**src/rtl/reg_cmd_ctrl_pkg.sv**
```systemverilog
// reg_cmd_ctrl_pkg
//   Shared constants for the register command controller:
//   - command bytes (write / read) and the error response byte
//   - FSM state encoding
package reg_cmd_ctrl_pkg;

  localparam logic [7:0] CMD_WR  = 8'hAA;
  localparam logic [7:0] CMD_RD  = 8'hBB;
  localparam logic [7:0] ERR_RSP = 8'hEE;

  localparam logic [2:0] ENC_IDLE    = 3'd0;
  localparam logic [2:0] ENC_WR_ADDR = 3'd1;
  localparam logic [2:0] ENC_WR_DATA = 3'd2;
  localparam logic [2:0] ENC_WR_EXEC = 3'd3;
  localparam logic [2:0] ENC_RD_ADDR = 3'd4;
  localparam logic [2:0] ENC_RD_EXEC = 3'd5;
  localparam logic [2:0] ENC_RD_WAIT = 3'd6;
  localparam logic [2:0] ENC_TX_SEND = 3'd7;

  typedef enum logic [2:0] {
    ST_IDLE    = ENC_IDLE,
    ST_WR_ADDR = ENC_WR_ADDR,
    ST_WR_DATA = ENC_WR_DATA,
    ST_WR_EXEC = ENC_WR_EXEC,
    ST_RD_ADDR = ENC_RD_ADDR,
    ST_RD_EXEC = ENC_RD_EXEC,
    ST_RD_WAIT = ENC_RD_WAIT,
    ST_TX_SEND = ENC_TX_SEND
  } state_t;

endpackage

```
**src/rtl/reg_cmd_timeout_cnt.sv**
```systemverilog
// reg_cmd_timeout_cnt
//   Clearable up-counter used to bound the wait for read data.
//   Ports:
//     clk, rst  : clock, asynchronous active-high reset
//     i_clr     : clear count to zero (has priority over i_inc)
//     i_inc     : increment count by one
//     o_term    : high when the count is LIMIT-1, i.e. the increment taken
//                 this cycle brings the count to LIMIT
module reg_cmd_timeout_cnt #(
  parameter int LIMIT = 15
) (
  input  logic clk,
  input  logic rst,
  input  logic i_clr,
  input  logic i_inc,
  output logic o_term
);

  localparam int W = $clog2(LIMIT + 1);

  logic [W-1:0] r_cnt;

  always_ff @(posedge clk or posedge rst) begin
    if (rst) begin
      r_cnt <= '0;
    end else if (i_clr) begin
      r_cnt <= '0;
    end else if (i_inc) begin
      r_cnt <= r_cnt + W'(1);
    end
  end

  assign o_term = (r_cnt == W'(LIMIT - 1));

endmodule

```
**src/rtl/reg_cmd_ctrl.sv**
```systemverilog
// reg_cmd_ctrl
//   Decodes UART byte frames into register-file strobes and returns read
//   data to the UART transmitter.
//     Write frame: AA, addr, data  -> one-cycle WrEn
//     Read frame : BB, addr        -> one-cycle RdEn, wait for RdData_Valid,
//                                     then send the byte via TX handshake
//   Ports:
//     CLK, RST            : clock, asynchronous active-high reset
//     RX_P_DATA, RX_D_VLD : received byte and its one-cycle strobe
//     RdData, RdData_Valid: register-file read return
//     TX_Busy             : transmitter busy, holds off TX_D_VLD
//     WrEn, RdEn          : register-file strobes (mutually exclusive)
//     Address, WrData     : latched frame fields, stable until next frame
//     TX_P_DATA, TX_D_VLD : byte to transmit and its one-cycle strobe
//   Handshake: RX_D_VLD and RdData_Valid are single-cycle strobes with no
//   back-pressure; a byte is consumed only in states that expect one and is
//   otherwise dropped. TX_D_VLD is raised only in a cycle with TX_Busy low.
//   Build option: REG_CMD_ERR_RSP_EN -- unknown command bytes and read
//   timeouts send ERR_RSP (8'hEE) instead of being silently dropped.
module reg_cmd_ctrl
  import reg_cmd_ctrl_pkg::*;
#(
  parameter int DATA_WIDTH    = 8,
  parameter int ADDRESS_WIDTH = 4,
  parameter int RD_TIMEOUT    = 15
) (
  input  logic                     CLK,
  input  logic                     RST,
  input  logic [DATA_WIDTH-1:0]    RX_P_DATA,
  input  logic                     RX_D_VLD,
  input  logic [DATA_WIDTH-1:0]    RdData,
  input  logic                     RdData_Valid,
  input  logic                     TX_Busy,
  output logic                     WrEn,
  output logic                     RdEn,
  output logic [ADDRESS_WIDTH-1:0] Address,
  output logic [DATA_WIDTH-1:0]    WrData,
  output logic [DATA_WIDTH-1:0]    TX_P_DATA,
  output logic                     TX_D_VLD
);

  state_t r_state;
  state_t w_next;

  logic [ADDRESS_WIDTH-1:0] r_addr;
  logic [DATA_WIDTH-1:0]    r_wdata;
  logic [DATA_WIDTH-1:0]    r_tx_data;

  logic w_is_wr_cmd;
  logic w_is_rd_cmd;
  logic w_tmo_term;
  logic w_lat_addr;
  logic w_lat_data;
  logic w_rd_capture;
  logic w_tmo_expire;

  assign w_is_wr_cmd  = (RX_P_DATA == DATA_WIDTH'(CMD_WR));
  assign w_is_rd_cmd  = (RX_P_DATA == DATA_WIDTH'(CMD_RD));
  assign w_lat_addr   = RX_D_VLD && ((r_state == ST_WR_ADDR) || (r_state == ST_RD_ADDR));
  assign w_lat_data   = RX_D_VLD && (r_state == ST_WR_DATA);
  assign w_rd_capture = (r_state == ST_RD_WAIT) && RdData_Valid;
  // Valid data on the final wait cycle still wins over the timeout.
  assign w_tmo_expire = (r_state == ST_RD_WAIT) && !RdData_Valid && w_tmo_term;

  reg_cmd_timeout_cnt #(
    .LIMIT (RD_TIMEOUT)
  ) u_tmo (
    .clk    (CLK),
    .rst    (RST),
    .i_clr  (r_state == ST_RD_EXEC),
    .i_inc  ((r_state == ST_RD_WAIT) && !RdData_Valid),
    .o_term (w_tmo_term)
  );

  always_ff @(posedge CLK or posedge RST) begin
    if (RST) begin
      r_state <= ST_IDLE;
    end else begin
      r_state <= w_next;
    end
  end

  always_comb begin
    w_next = r_state;
    case (r_state)
      ST_IDLE: begin
        if (RX_D_VLD) begin
          if (w_is_wr_cmd) begin
            w_next = ST_WR_ADDR;
          end else if (w_is_rd_cmd) begin
            w_next = ST_RD_ADDR;
          end else begin
`ifdef REG_CMD_ERR_RSP_EN
            w_next = ST_TX_SEND;
`else
            w_next = ST_IDLE;
`endif
          end
        end
      end
      ST_WR_ADDR: if (RX_D_VLD) w_next = ST_WR_DATA;
      ST_WR_DATA: if (RX_D_VLD) w_next = ST_WR_EXEC;
      ST_WR_EXEC: w_next = ST_IDLE;
      ST_RD_ADDR: if (RX_D_VLD) w_next = ST_RD_EXEC;
      ST_RD_EXEC: w_next = ST_RD_WAIT;
      ST_RD_WAIT: begin
        if (w_rd_capture) begin
          w_next = ST_TX_SEND;
        end else if (w_tmo_expire) begin
`ifdef REG_CMD_ERR_RSP_EN
          w_next = ST_TX_SEND;
`else
          w_next = ST_IDLE;
`endif
        end
      end
      ST_TX_SEND: if (!TX_Busy) w_next = ST_IDLE;
      default:    w_next = ST_IDLE;
    endcase
  end

  always_ff @(posedge CLK or posedge RST) begin
    if (RST) begin
      r_addr    <= '0;
      r_wdata   <= '0;
      r_tx_data <= '0;
    end else begin
      if (w_lat_addr) r_addr <= RX_P_DATA[ADDRESS_WIDTH-1:0];
      if (w_lat_data) r_wdata <= RX_P_DATA;
      if (w_rd_capture) begin
        r_tx_data <= RdData;
      end
`ifdef REG_CMD_ERR_RSP_EN
      else if (w_tmo_expire ||
               ((r_state == ST_IDLE) && RX_D_VLD && !w_is_wr_cmd && !w_is_rd_cmd)) begin
        r_tx_data <= DATA_WIDTH'(ERR_RSP);
      end
`endif
    end
  end

  always_comb begin
    WrEn     = 1'b0;
    RdEn     = 1'b0;
    TX_D_VLD = 1'b0;
    case (r_state)
      ST_WR_EXEC: WrEn     = 1'b1;
      ST_RD_EXEC: RdEn     = 1'b1;
      ST_TX_SEND: TX_D_VLD = !TX_Busy;
      default: ;
    endcase
  end

  assign Address   = r_addr;
  assign WrData    = r_wdata;
  assign TX_P_DATA = r_tx_data;

endmodule

```
**config.mk**
```make
export PLATFORM = ihp-sg13g2
export DESIGN_NAME = reg_cmd_ctrl
export DESIGN_NICKNAME = d
export VERILOG_FILES = /design/src/rtl/reg_cmd_ctrl_pkg.sv /design/src/rtl/reg_cmd_timeout_cnt.sv /design/src/rtl/reg_cmd_ctrl.sv
export SDC_FILE = /design/constraint.sdc
export NUM_CORES = 1
export LEC_CHECK = 0
export BUFFER_PORTS_ARGS = -buffer_cell sg13g2_buf_2
export CAP_MARGIN = 20
export CORE_MARGIN = 24
export CORE_UTILIZATION = 46
export DETAILED_ROUTE_END_ITERATION = 10
export GPL_TIMING_DRIVEN = 0
export MAX_ROUTING_LAYER = Metal4
export PLACE_DENSITY = 0.86
export REMOVE_ABC_BUFFERS = 1
export SETUP_SLACK_MARGIN = 0.3
export SLEW_MARGIN = 20
export SYNTH_ARGS = -nofsm -noshare
export SYNTH_HDL_FRONTEND = slang
export SYNTH_HIERARCHICAL = 1
export SYNTH_SLANG_ARGS = --single-unit
```
**constraint.sdc**
```tcl
create_clock -name CLK -period 0.97 [get_ports CLK]
set_input_delay 0.0485 -clock CLK [delete_from_list [all_inputs] [get_ports CLK]]
set_output_delay 0.0485 -clock CLK [all_outputs]
set_load 0.02 [all_outputs]
```
# After elaboration in Yosys (flattened, before gate mapping)
# Cells that the tools add are included.
[totals] register_bits=27 latchBits=0 mem_bits_rw=0 rom_bits=0 inputBits=21 out_inout_bits=23 word_cells=48 n_memories=0
[classes] add_sub_neg=1 multipliers=0 div=0 magnitude_cmp=0 n_eq_ne=16 shifts=0 n_mux=15 n_bitwise=0 reduce_logical=11
[ops] cell="$mux W3" count=9
[ops] cell="$pmux W3 S8" count=1
[ops] cell="$eq A8 B8 Y1 const B" count=2
[ops] cell="$eq A3 B3 Y1 const B" count=4
[ops] cell="$ne A2 B2 Y1 const B" count=5
[ops] cell="$mux W4" count=2
[ops] cell="$eq A3 B2 Y1 const B" count=2
[ops] cell="$reduce_and A6 Y1" count=1
[ops] cell="$logic_and A1 B1 Y1" count=5
[ops] cell="$add A4 B1 Y4 const B" count=1
[ops] cell="$eq A4 B4 Y1 const B" count=1
[ops] cell="$eq A3 B1 Y1 const B" count=1
[ops] cell="$logic_not A3 Y1" count=1
[ops] cell="$mux W1" count=3
[ops] cell="$ne A3 B3 Y1 const B" count=1
[ops] cell="$logic_not A1 Y1" count=2
[ops] cell="$reduce_bool A2 Y1" count=1
[ops] cell="$logic_or A1 B1 Y1" count=1

# Logic depth before layout (Yosys ltp)
# Gate-level depths: netlist of run 1.
[depth] ltp_word=6 ltp_mapped=6 ltp_nobuf=6

# By module
# Netlist of run 1, hierarchy kept.
[modules_own_cells] module="reg_cmd_ctrl" instances=1 cells_per_inst=86 area_per_inst_um2=1972.3 seq_area_each_um2=1126.7
[modules_own_cells] module="reg_cmd_timeout_cnt" instances=1 cells_per_inst=18 area_per_inst_um2=335.7 seq_area_each_um2=196.0

# Worst setup path before layout of run 1
# No wires, ideal clock.
[synth_path] kind="reg2reg" startpoint="reg r_state[2]" endpoint="reg u_tmo.r_cnt[3]" setup_time_ns=0.122 t_arrival_ns=0.905 required_ns=0.848 path_slack_ns=-0.058 stages_incl_launch_ff=7 n_path_buf=1 period_less_slack_ns=1.028 cell_sequence="dfrbpq_1 -> buf_16 -> nand2_2 -> nor3_1 -> nand4_1 -> xor2_1 -> nor2_1"
[synth_via] elab_chain_len=3 word_cells_on_any_way=5 cone_classes="eq/ne: 2; mux: 1; reduce/logical: 2"
[synth_rtl] element="start: declaration" line_no="reg_cmd_ctrl.sv:42" text="state_t r_state;"
[synth_rtl] element="start signal: assignment" line_no="reg_cmd_ctrl.sv:79" text="r_state <= w_next;"
[synth_rtl] element="$eq A3 B3 Y1" line_no="reg_cmd_ctrl.sv:71" text=".i_inc ((r_state == ST_RD_WAIT) && !RdData_Valid),"
[synth_rtl] element="$logic_and A1 B1 Y1" line_no="reg_cmd_ctrl.sv:71"
[synth_rtl] element="$reduce_bool A2 Y1 (no source line)"
[synth_rtl] element="end signal: assignment" line_no="reg_cmd_timeout_cnt.sv:29" text="r_cnt <= r_cnt + W'(1);"
[synth_rtl] element="end: declaration" line_no="reg_cmd_timeout_cnt.sv:21" text="logic [W-1:0] r_cnt;"
# Several ways; a longest one is shown, not always the timed one.
# A chain may end at the register's enable or synchronous reset.

# Worst setup path after layout of run 1
[layout_path] startpoint="reg r_state[2]" endpoint="reg r_state[0]"
[layout_via] elab_chain_len=5 word_cells_on_any_way=20 cone_classes="eq/ne: 13; mux: 2; reduce/logical: 5"
[layout_rtl] element="$eq A3 B3 Y1" line_no="reg_cmd_ctrl.sv:61, reg_cmd_ctrl.sv:63, reg_cmd_ctrl.sv:85"
[layout_rtl] element="$logic_and A1 B1 Y1 (2 in series)" line_no="reg_cmd_ctrl.sv:63" text="assign w_tmo_expire = (r_state == ST_RD_WAIT) && !RdData_Valid && w_tmo_term;"
[layout_rtl] element="$ne A3 B3 Y1 (no source line)"
[layout_rtl] element="$reduce_and A6 Y1 (no source line)"
# Several ways; a longest one is shown, not always the timed one.

==> key figures, run 1 <==
Outcome
  – Violated checks: negative setup slack
  – Status: complete, but fails checks

Routing
  – Final ANT Viol Nets: 0
  – Post-route Metal2 wirelength: 3030 um
  – Pre-antenna DRT Iters: 4
  – Routed wire per std cell: 29.5 um
  – Via count: 1026
  – DRC viols: 0
  – Initial DRC count: 69
  – Metal4 WL post-DR: 129 um
  – Via-to-Cell Ratio: 5.93
  – Metal3 WL post-DR: 1940 um
  – Post-Route WL: 5100 um

Logic synthesis
  – Synthesized area per cell: 22.2 sq um
  – Yosys top cell area share: 57.3%
  – Cell with the most instances after synthesis: dfrbpq_1
  – Synth cell count leaders: dfrbpq_1 (27), mux2_1 (21), inv_1 (7)
  – Post-synthesis register bit count: 27
  – Post-Syn Instances: 104
  – Post-synth top area cell: dfrbpq_1
  – Syn Std Cell Area: 2310 sq um
  – Unique masters post-synth: 24
  – Yosys warning count: 4
  – Largest cells by area after synthesis: dfrbpq_1 (57%), mux2_1 (17%), a21o_1 (2.8%), xor2_1 (2.5%), buf_16 (2.0%)
  – Seq/Total Area, Yosys: 57.3%
  – Ys flop type: dfrbpq_1

Global routing
  – First-pass GRT wire length: 7640 um
  – Initial antenna violation count: 0
  – Largest net degree at the start of global routing: 9
  – Gr usage total: 6.92%
  – Grt ovf: 0
  – Vias in the first global route: 1074

Floorplanning
  – Core area: 4800 sq um
  – Die ar.: 14100 sq um
  – Tapcell Cnt: 0
  – Chip width: 119 um
  – # rows: 18
  – Die Y: 119 um
  – Io pins: 44
  – Initial Util: 48.1%

Power and ir drop
  – VDD IR max: 0.0106 V
  – Static leakage: 129 nW
  – PwrDens: 1440 nW/um^2

Timing
  – Final period utilization: 110%
  – Slew margin rel.: 90.6%
  – RSZ-0062 raised after global routing: true
  – Final Hold Fails: 0
  – Crit path time final: 1.07 ns
  – Slew Viols, Final: 0
  – Fin Hold WS: 0.0462 ns
  – # setup viols final: 22
  – Fmax achieved: 937 MHz
  – Worst-Margin Slew: 0.235 ns
  – Fin Setup TNS: -0.795 ns
  – Max-fanout violation count: 0
  – Clock skew: 0.00397 ns
  – Fin worst setup slack: -0.0972 ns

Place
  – Placed cells: 152
  – Routability Congestion: 0.679
  – Port Buffers: 43
  – Placed wire-length estimate: 3910 um
  – Placement-stage cell area: 2680 sq um

Worst setup path
  – Critical Path AT: 1.15 ns
  – Crit path top cell by count: buf_16
  – CP Launch Type: flip-flop
  – Crit path from: r_state[2]$_DFFE_PP0P_
  – Critical Path Max Stage Delay: 0.20 ns
  – CP max-delay cell: dfrbpq_2
  – Worst Path Buf+Inv: 4
  – Worst path cell trace: buf_8 > buf_16 > buf_1 > buf_16 > nand3b_1 > and3_1 > a21o_1 > mux2_1
  – CP endpoint kind: flip-flop
  – Family with the most delay on the worst path: buffers and inverters
  – Reg-to-Reg Start: r_state[2]$_DFFE_PP0P_
  – Critical Path RT: 1.05 ns
  – CP Class: flip-flop to flip-flop
  – Peak fanout along the critical path: 7

Min path
  – Hold_sp: RdData[3]
  – Hold Crit Class: input port to flip-flop

Clock tree
  – Clock latency on the worst-skew pair: 0.19 ns
  – CTS root buffer: buf_4
  – Max clock buf depth: 2
  – CTS tree: done
  – Post-CTS Hold Buffers: 0
  – Clock net sink count: 27
  – Clk slew on worst S/H paths: 0.05 ns
  – H-tree levels: 2
  – CTS Buf Count: 5

Job
  – Maxcap violations: 0

Layout
  – Fraction of layout cells with a size suffix above 1: 41.6%
  – Final std cells w/o fill: 173
  – Area growth from synthesis to final layout: 33.6%
  – Inserted Diodes: 0
  – Final nets: 195
  – Fin area: 3080 sq um
cell usage in the layout, fill, tap and decap left out:
cell	count
buf_1	13
nor4_2	1
or2_1	2
dfrbpq_1	24
nand2_1	2
xnor2_1	1
inv_2	2
inv_1	6
and3_2	1
buf_16	2
a21o_1	5
nand4_1	1
nor3_1	1
and4_1	1
nand2b_1	2
a21oi_2	1
nand2_2	2
buf_4	6
buf_2	44
nor2_1	5
mux2_1	21
and3_1	1
xor2_1	4
nand3_1	3
o21ai_1	4
buf_8	5
and2_1	2
nor3_2	5
dfrbpq_2	3
nand3b_1	2
a21oi_1	1
cell type report:
cell class	count	area, sq um
clock buffer	5	72.6
clock inverter	1	5.44
fill	238	1720
inverter	7	41.7
multi-input combinational	68	920
sequential	27	1330
timing repair buffer	65	717
metrics by stage:
step / total power, mW / setup WS, ns / util, %
after floorplan: 3.18 / -0.0480 / -
after global placement: 3.65 / -0.151 / 54.8
after detailed placement: 3.75 / -0.366 / 55.8
after CTS: 4.38 / -0.0551 / 62.5
after global routing: 4.66 / -0.147 / 64.2
final: 4.45 / -0.0972 / 64.2
state kept, by name (all words and copies together) (netlist names):
register,flops
TX_P_DATA,8
WrData,8
u_tmo/r_cnt,4
Address,4
r_state,3
cell families (layout without fill, tap and decap cells):
logic type | Yosys count | in the layout | synth area share (%)
buffers and inverters | 9 | 78 | 4.64
AOI/OAI and AO/OA | 11 | 11 | 5.11
muxes | 21 | 21 | 16.5
xor gates and xnor gates | 5 | 5 | 3.14
and+or+nand+nor | 31 | 31 | 13.3
DFF | 27 | 27 | 57.3
final timing paths:
| check | slack [ns] | endpoint | depth (start not counted) |
|---|---|---|---|
| min in group asynchronous | 0.14 | u_tmo/r_cnt[1]$_DFFE_PP0P_ | 2 |
| hold / removal | 0.05 | TX_P_DATA[3]$_DFFE_PP0P_ | 2 |
| hold reg to reg | 0.32 | WrData[5]$_DFFE_PP0P_ | 1 |
| setup / recovery | -0.1 | r_state[0]$_DFFE_PP0P_ | 8 |
| setup reg to reg | -0.1 | r_state[0]$_DFFE_PP0P_ | 8 |
| max in group asynchronous | 0.44 | Address[0]$_DFFE_PP0P_ | 4 |
metal layers:
layer	share of wire, %	up-vias	GRT usage [%]
Metal1	-	523	-
Metal2	59	478	14.1
Metal3	38	25	6.69
Metal4	2.5	0	0
Metal5	0	-	-
timing repair:
action	CTS	global route
setup buffers	12	3
pin swaps	11	10
cloned	0	0
resized for setup	22	9
endpoints found under the setup margin	30	36
where the power goes:
| group | internal (mW) | total, mW | switching (mW) |
|---|---|---|---|
| Combinational | 0.871 | 1.63 | 0.757 |
| Clock | 0.194 | 0.419 | 0.225 |
| Sequential | 2.20 | 2.41 | 0.205 |
Power figures use the tool's default switching activity.
==> run 2, diff against run 1 <==
--- a/config.mk
+++ b/config.mk
@@ -7,12 +7,14 @@
 export LEC_CHECK = 0
 export BUFFER_PORTS_ARGS = -buffer_cell sg13g2_buf_2
 export CAP_MARGIN = 20
+export CELL_PAD_IN_SITES_DETAIL_PLACEMENT = 0
+export CELL_PAD_IN_SITES_GLOBAL_PLACEMENT = 1
 export CORE_MARGIN = 24
-export CORE_UTILIZATION = 46
+export CORE_UTILIZATION = 37
 export DETAILED_ROUTE_END_ITERATION = 10
 export GPL_TIMING_DRIVEN = 0
 export MAX_ROUTING_LAYER = Metal4
-export PLACE_DENSITY = 0.86
+export PLACE_DENSITY = 0.85
 export REMOVE_ABC_BUFFERS = 1
 export SETUP_SLACK_MARGIN = 0.3
 export SLEW_MARGIN = 20
==> key figures, run 2 (synthesis results as in run 1) <==
Outcome
  – Status: complete, but fails checks
  – Violated checks: negative setup slack

Worst setup path
  – CP Launch Type: flip-flop
  – CP Class: flip-flop to flip-flop
  – Peak fanout along the critical path: 3
  – Critical Path AT: 1.06 ns
  – Critical Path RT: 1.05 ns
  – CP endpoint kind: flip-flop

Routing
  – Pre-antenna DRT Iters: 4
  – Initial DRC count: 34
  – Via count: 1073
  – Final ANT Viol Nets: 0
  – Routed wire per std cell: 28.4 um
  – Via-to-Cell Ratio: 5.86
  – DRC viols: 0
  – Post-Route WL: 5200 um

Layout
  – Final nets: 205
  – Most common cell after layout, fill and taps aside: buf_2
  – Commonest cells after routing, fill and taps aside: buf_2 (49), mux2_1 (21), dfrbpq_1 (20)
  – Area growth from synthesis to final layout: 37.7%
  – Register area: 1340 sq um
  – Inserted Diodes: 0
  – # fillers: 337
  – Multi-input gate area: 920 sq um
  – Post-layout util: 53.4%
  – Fraction of layout cells with a size suffix above 1: 44.8%

Floorplanning
  – Core area: 5950 sq um
  – Initial Util: 38.8%
  – Chip width: 127 um
  – Io pins: 44
  – Die ar.: 16100 sq um
  – Die Y: 127 um
  – Tapcell Cnt: 0
  – # rows: 20

Job
  – Maxcap violations: 0

Timing
  – Clock skew: 0.00230 ns
  – Slew margin rel.: 91.1%
  – RSZ-0062 raised after global routing: true
  – Max-fanout violation count: 0
  – Worst-Margin Slew: 0.223 ns
  – Final Hold Fails: 0
  – Fin worst setup slack: -0.0167 ns
  – Crit path time final: 0.987 ns
  – # setup viols final: 1
  – Final period utilization: 102%
  – Slew Viols, Final: 0
  – Fin Hold WS: 0.0440 ns
  – Fmax achieved: 1010 MHz

Clock tree
  – Clock latency on the worst-skew pair: 0.19 ns
  – CTS tree: done
  – Clk slew on worst S/H paths: 0.05 ns
  – CTS root buffer: buf_4
  – CTS Buf Count: 5
  – Post-CTS Hold Buffers: 0
  – Max clock buf depth: 2
  – H-tree levels: 2
  – Clock net sink count: 27

Global routing
  – Largest net degree at the start of global routing: 9
  – Grt ovf: 0
  – Vias in the first global route: 1075
  – Initial antenna violation count: 0
  – Gr usage total: 6.01%
  – First-pass GRT wire length: 7350 um

Power and ir drop
  – Clock share of power: 9.1%
  – PwrDens: 1440 nW/um^2
  – Switching power: 1.22 mW
  – Reg power frac: 52.5%
  – Pint: 3.35 mW
  – Comb pwr share: 38.4%
  – VDD IR max: 0.0106 V
  – Switching share of power: 26.7%
  – Static leakage: 197 nW

Place
  – Port Buffers: 43
  – Routability Congestion: 0.613
  – Placed wire-length estimate: 3810 um

Min path
  – Hold Crit Class: input port to flip-flop
[run 2: cell types whose count changed in the layout (fill, tap and decap cells not counted), moves of 2 or more]
cell | previous run | this run
dfrbpq_2 | 3 | 7
buf_2 | 44 | 49
buf_8 | 5 | 7
buf_1 | 13 | 17
dfrbpq_1 | 24 | 20
[run 2: routing by layer]
metal / track usage, % / wire [um]
Metal5: - / 0
Metal4: 0 / 189
Metal3: 5.98 / 2060
Metal2: 12.0 / 2950
[run 2: path summary, 6_finish.rpt]
path	cells after the start	end	slack (ns)	startpoint
min	2	TX_P_DATA[5]$_DFFE_PP0P_	0.04	RdData[5]
min in group asynchronous	2	u_tmo/r_cnt[2]$_DFFE_PP0P_	0.14	RST
max reg2reg	7	u_tmo/r_cnt[2]$_DFFE_PP0P_	-0.02	r_state[2]$_DFFE_PP0P_
max in group asynchronous	4	WrData[0]$_DFFE_PP0P_	0.48	RST
min reg2reg	1	WrData[4]$_DFFE_PP0P_	0.32	WrData[4]$_DFFE_PP0P_
max	7	u_tmo/r_cnt[2]$_DFFE_PP0P_	-0.02	r_state[2]$_DFFE_PP0P_
[run 2: cell type report]
cell class | instances | share of cell area, %
flip-flops and latches | 27 | 42.0
multi-input cells | 68 | 28.9
repair buffers | 75 | 24.9
clock buffers | 5 | 2.28
inverters | 7 | 1.66
clock inverters | 1 | 0.171
[run 2: per-stage QoR]
step | setup slack, ns | TNS, ns | power, mW | instances | area [sq um]
4_1_cts | 0.0249 | 0 | 4.40 | 175 | 3040
6_report | -0.0167 | -0.0167 | 4.57 | 183 | 3180
3_5_place_dp | -0.212 | -3.23 | 3.74 | 153 | 2690
5_1_grt | -0.0677 | -0.209 | 4.78 | 183 | 3180
2_1_floorplan | -0.0480 | -0.139 | 3.18 | 102 | 2240
3_3_place_gp | -0.157 | -3.08 | 3.67 | 145 | 2630
[run 2: worst max-delay path, cell delays in order, from the launching register on]
cell and delay [ns]:
dfrbpq_2 0.21, buf_8 0.08, nand2_2 0.07, nor3_2 0.11
buf_2 0.12, nand3_1 0.10, xor2_1 0.12, nor2_1 0.05
[run 2: power by group through the flow]
stage	Clock (mW)	Combinational (mW)	Sequential [mW]
after CTS	0.432	1.55	2.42
after floorplan	0	0.548	2.64
final	0.416	1.76	2.40
after global placement	0	1.23	2.44
after global routing	0.472	1.87	2.44
after detailed placement	0	1.32	2.42
[run 2: what timing repair did]
item,CTS,global route
setup buffers,16,8
resized for setup,26,13
setup endpoints to repair,30,30
pin swaps,8,12
==> run 3, diff against run 2 <==
--- a/config.mk
+++ b/config.mk
@@ -9,12 +9,12 @@
 export CAP_MARGIN = 20
 export CELL_PAD_IN_SITES_DETAIL_PLACEMENT = 0
 export CELL_PAD_IN_SITES_GLOBAL_PLACEMENT = 1
+export CORE_ASPECT_RATIO = 0.7
 export CORE_MARGIN = 24
 export CORE_UTILIZATION = 37
 export DETAILED_ROUTE_END_ITERATION = 10
-export GPL_TIMING_DRIVEN = 0
 export MAX_ROUTING_LAYER = Metal4
-export PLACE_DENSITY = 0.85
+export PLACE_DENSITY = 0.84
 export REMOVE_ABC_BUFFERS = 1
 export SETUP_SLACK_MARGIN = 0.3
 export SLEW_MARGIN = 20
==> key figures, run 3 (synthesis results as in run 1) <==
Routing
  – Routed wire per std cell: 28.4 um
  – Metal4 WL post-DR: 128 um
  – Final ANT Viol Nets: 0
  – Pre-antenna DRT Iters: 4
  – Initial DRC count: 58
  – Post-route Metal2 wirelength: 2830 um
  – Post-Route WL: 5160 um
  – Via-to-Cell Ratio: 5.70
  – DRC viols: 0
  – Via count: 1038
  – Metal3 WL post-DR: 2200 um

Timing
  – Fin Hold WS: 0.0399 ns
  – Worst-Margin Slew: 0.202 ns
  – RSZ-0062 raised after global routing: true
  – # setup viols final: 0
  – Slew margin rel.: 92.0%
  – Max-fanout violation count: 0
  – Final period utilization: 95.8%
  – Fmax achieved: 1080 MHz
  – Final Hold Fails: 0
  – Fin worst setup slack: 0.0403 ns
  – Slew Viols, Final: 0
  – Clock skew: 0.00517 ns
  – Crit path time final: 0.930 ns
  – Fin Setup TNS: 0 ns

Global routing
  – Vias in the first global route: 1142
  – First-pass GRT wire length: 7690 um
  – Gr usage total: 6.12%
  – Grt ovf: 0
  – Initial antenna violation count: 0
  – Largest net degree at the start of global routing: 9

Worst setup path
  – Reg-to-Reg Start: u_tmo/r_cnt[2]$_DFFE_PP0P_
  – Worst path cell trace: and4_1 > nor3_1 > a21o_1 > a21o_1 > mux2_1
  – Critical Path Max Stage Delay: 0.20 ns
  – CP endpoint kind: flip-flop
  – Critical Path RT: 1.05 ns
  – Crit path top cell by count: a21o_1
  – Peak fanout along the critical path: 3
  – CP Launch Type: flip-flop
  – CP max-delay cell: dfrbpq_2
  – CP Class: flip-flop to flip-flop
  – Critical Path AT: 1.01 ns
  – Crit path from: u_tmo/r_cnt[2]$_DFFE_PP0P_

Layout
  – Most common cell after layout, fill and taps aside: buf_2
  – Post-layout util: 55.0%
  – Fraction of layout cells with a size suffix above 1: 44.5%
  – # fillers: 312
  – Commonest cells after routing, fill and taps aside: buf_2 (50), dfrbpq_1 (21), mux2_1 (21)
  – Final nets: 204
  – Area growth from synthesis to final layout: 35.7%
  – Fin area: 3130 sq um
  – Register area: 1330 sq um
  – Final std cells w/o fill: 182
  – Inserted Diodes: 0
  – Multi-input gate area: 916 sq um

Power and ir drop
  – Comb pwr share: 37.1%
  – Total Power: 4.48 mW
  – Reg power frac: 53.6%
  – Static leakage: 183 nW
  – Pint: 3.29 mW
  – Switching share of power: 26.7%
  – PwrDens: 1430 nW/um^2
  – VDD IR max: 0.00912 V
  – Switching power: 1.20 mW
  – Clock share of power: 9.3%

Floorplanning
  – Io pins: 44
  – Core area: 5690 sq um
  – Chip width: 142 um
  – Tapcell Cnt: 0
  – # rows: 16
  – Initial Util: 40.6%
  – Die Y: 114 um
  – Die ar.: 16200 sq um

Clock tree
  – H-tree levels: 2
  – Clock latency on the worst-skew pair: 0.19 ns
  – CTS Buf Count: 5
  – CTS tree: done
  – Max clock buf depth: 2
  – Post-CTS Hold Buffers: 0
  – Clock net sink count: 27
  – Clk slew on worst S/H paths: 0.05 ns
  – CTS root buffer: buf_4

Min path
  – Hold Crit Class: input port to flip-flop
  – Hold_sp: RdData[5]

Place
  – Routability Congestion: 0.640
  – Placement-stage cell area: 2780 sq um
  – Placed cells: 163
  – Worst Setup Slack post-DPL: -0.0331 ns
  – Placed wire-length estimate: 4000 um
  – Port Buffers: 43

Job
  – Maxcap violations: 0

Outcome
  – Status: finished clean
run 3: cell type report:
class / instances / share of cell area, %
Sequential cell: 27 / 42.6
Multi-Input combinational cell: 68 / 29.3
Timing Repair Buffer: 74 / 24.2
Clock buffer: 5 / 2.32
Inverter: 7 / 1.45
Clock inverter: 1 / 0.174
run 3: layer usage:
layer	global-route usage, %	part of all wire [%]	vias to the layer above
Metal4	0.117	2.5	0
Metal1	-	-	544
Metal5	-	0	-
Metal3	6.68	43	20
Metal2	11.4	55	474
run 3: power groups by stage:
stage / logic, mW / clock network [mW] / registers (mW)
2_1_floorplan: 0.548 / 0 / 2.64
3_3_place_gp: 1.37 / 0 / 2.39
3_5_place_dp: 1.40 / 0 / 2.41
4_1_cts: 1.60 / 0.429 / 2.41
6_report: 1.66 / 0.417 / 2.40
5_1_grt: 1.79 / 0.474 / 2.45
run 3: timing repair:
action,in CTS,in global routing
resized for setup,28,7
endpoints found under the setup margin,30,30
pin swaps,14,12
setup buffers,8,5
run 3: worst paths after layout:
path / depth (start not counted) / slack, ns / end
setup / recovery: 5 / 0.04 / r_state[0]$_DFFE_PP0P_
hold / removal: 2 / 0.04 / TX_P_DATA[5]$_DFFE_PP0P_
setup reg to reg: 5 / 0.04 / r_state[0]$_DFFE_PP0P_
hold reg to reg: 1 / 0.32 / WrData[7]$_DFFE_PP0P_
max in group asynchronous: 3 / 0.50 / Address[1]$_DFFE_PP0P_
min in group asynchronous: 2 / 0.13 / u_tmo/r_cnt[2]$_DFFE_PP0P_
run 3: critical path, delay by kind of cell (launching register included):
kind            cells  cell delay, ns
flops               1            0.20
simple gates        2            0.21
mux                 1            0.14
compound gates      2            0.27
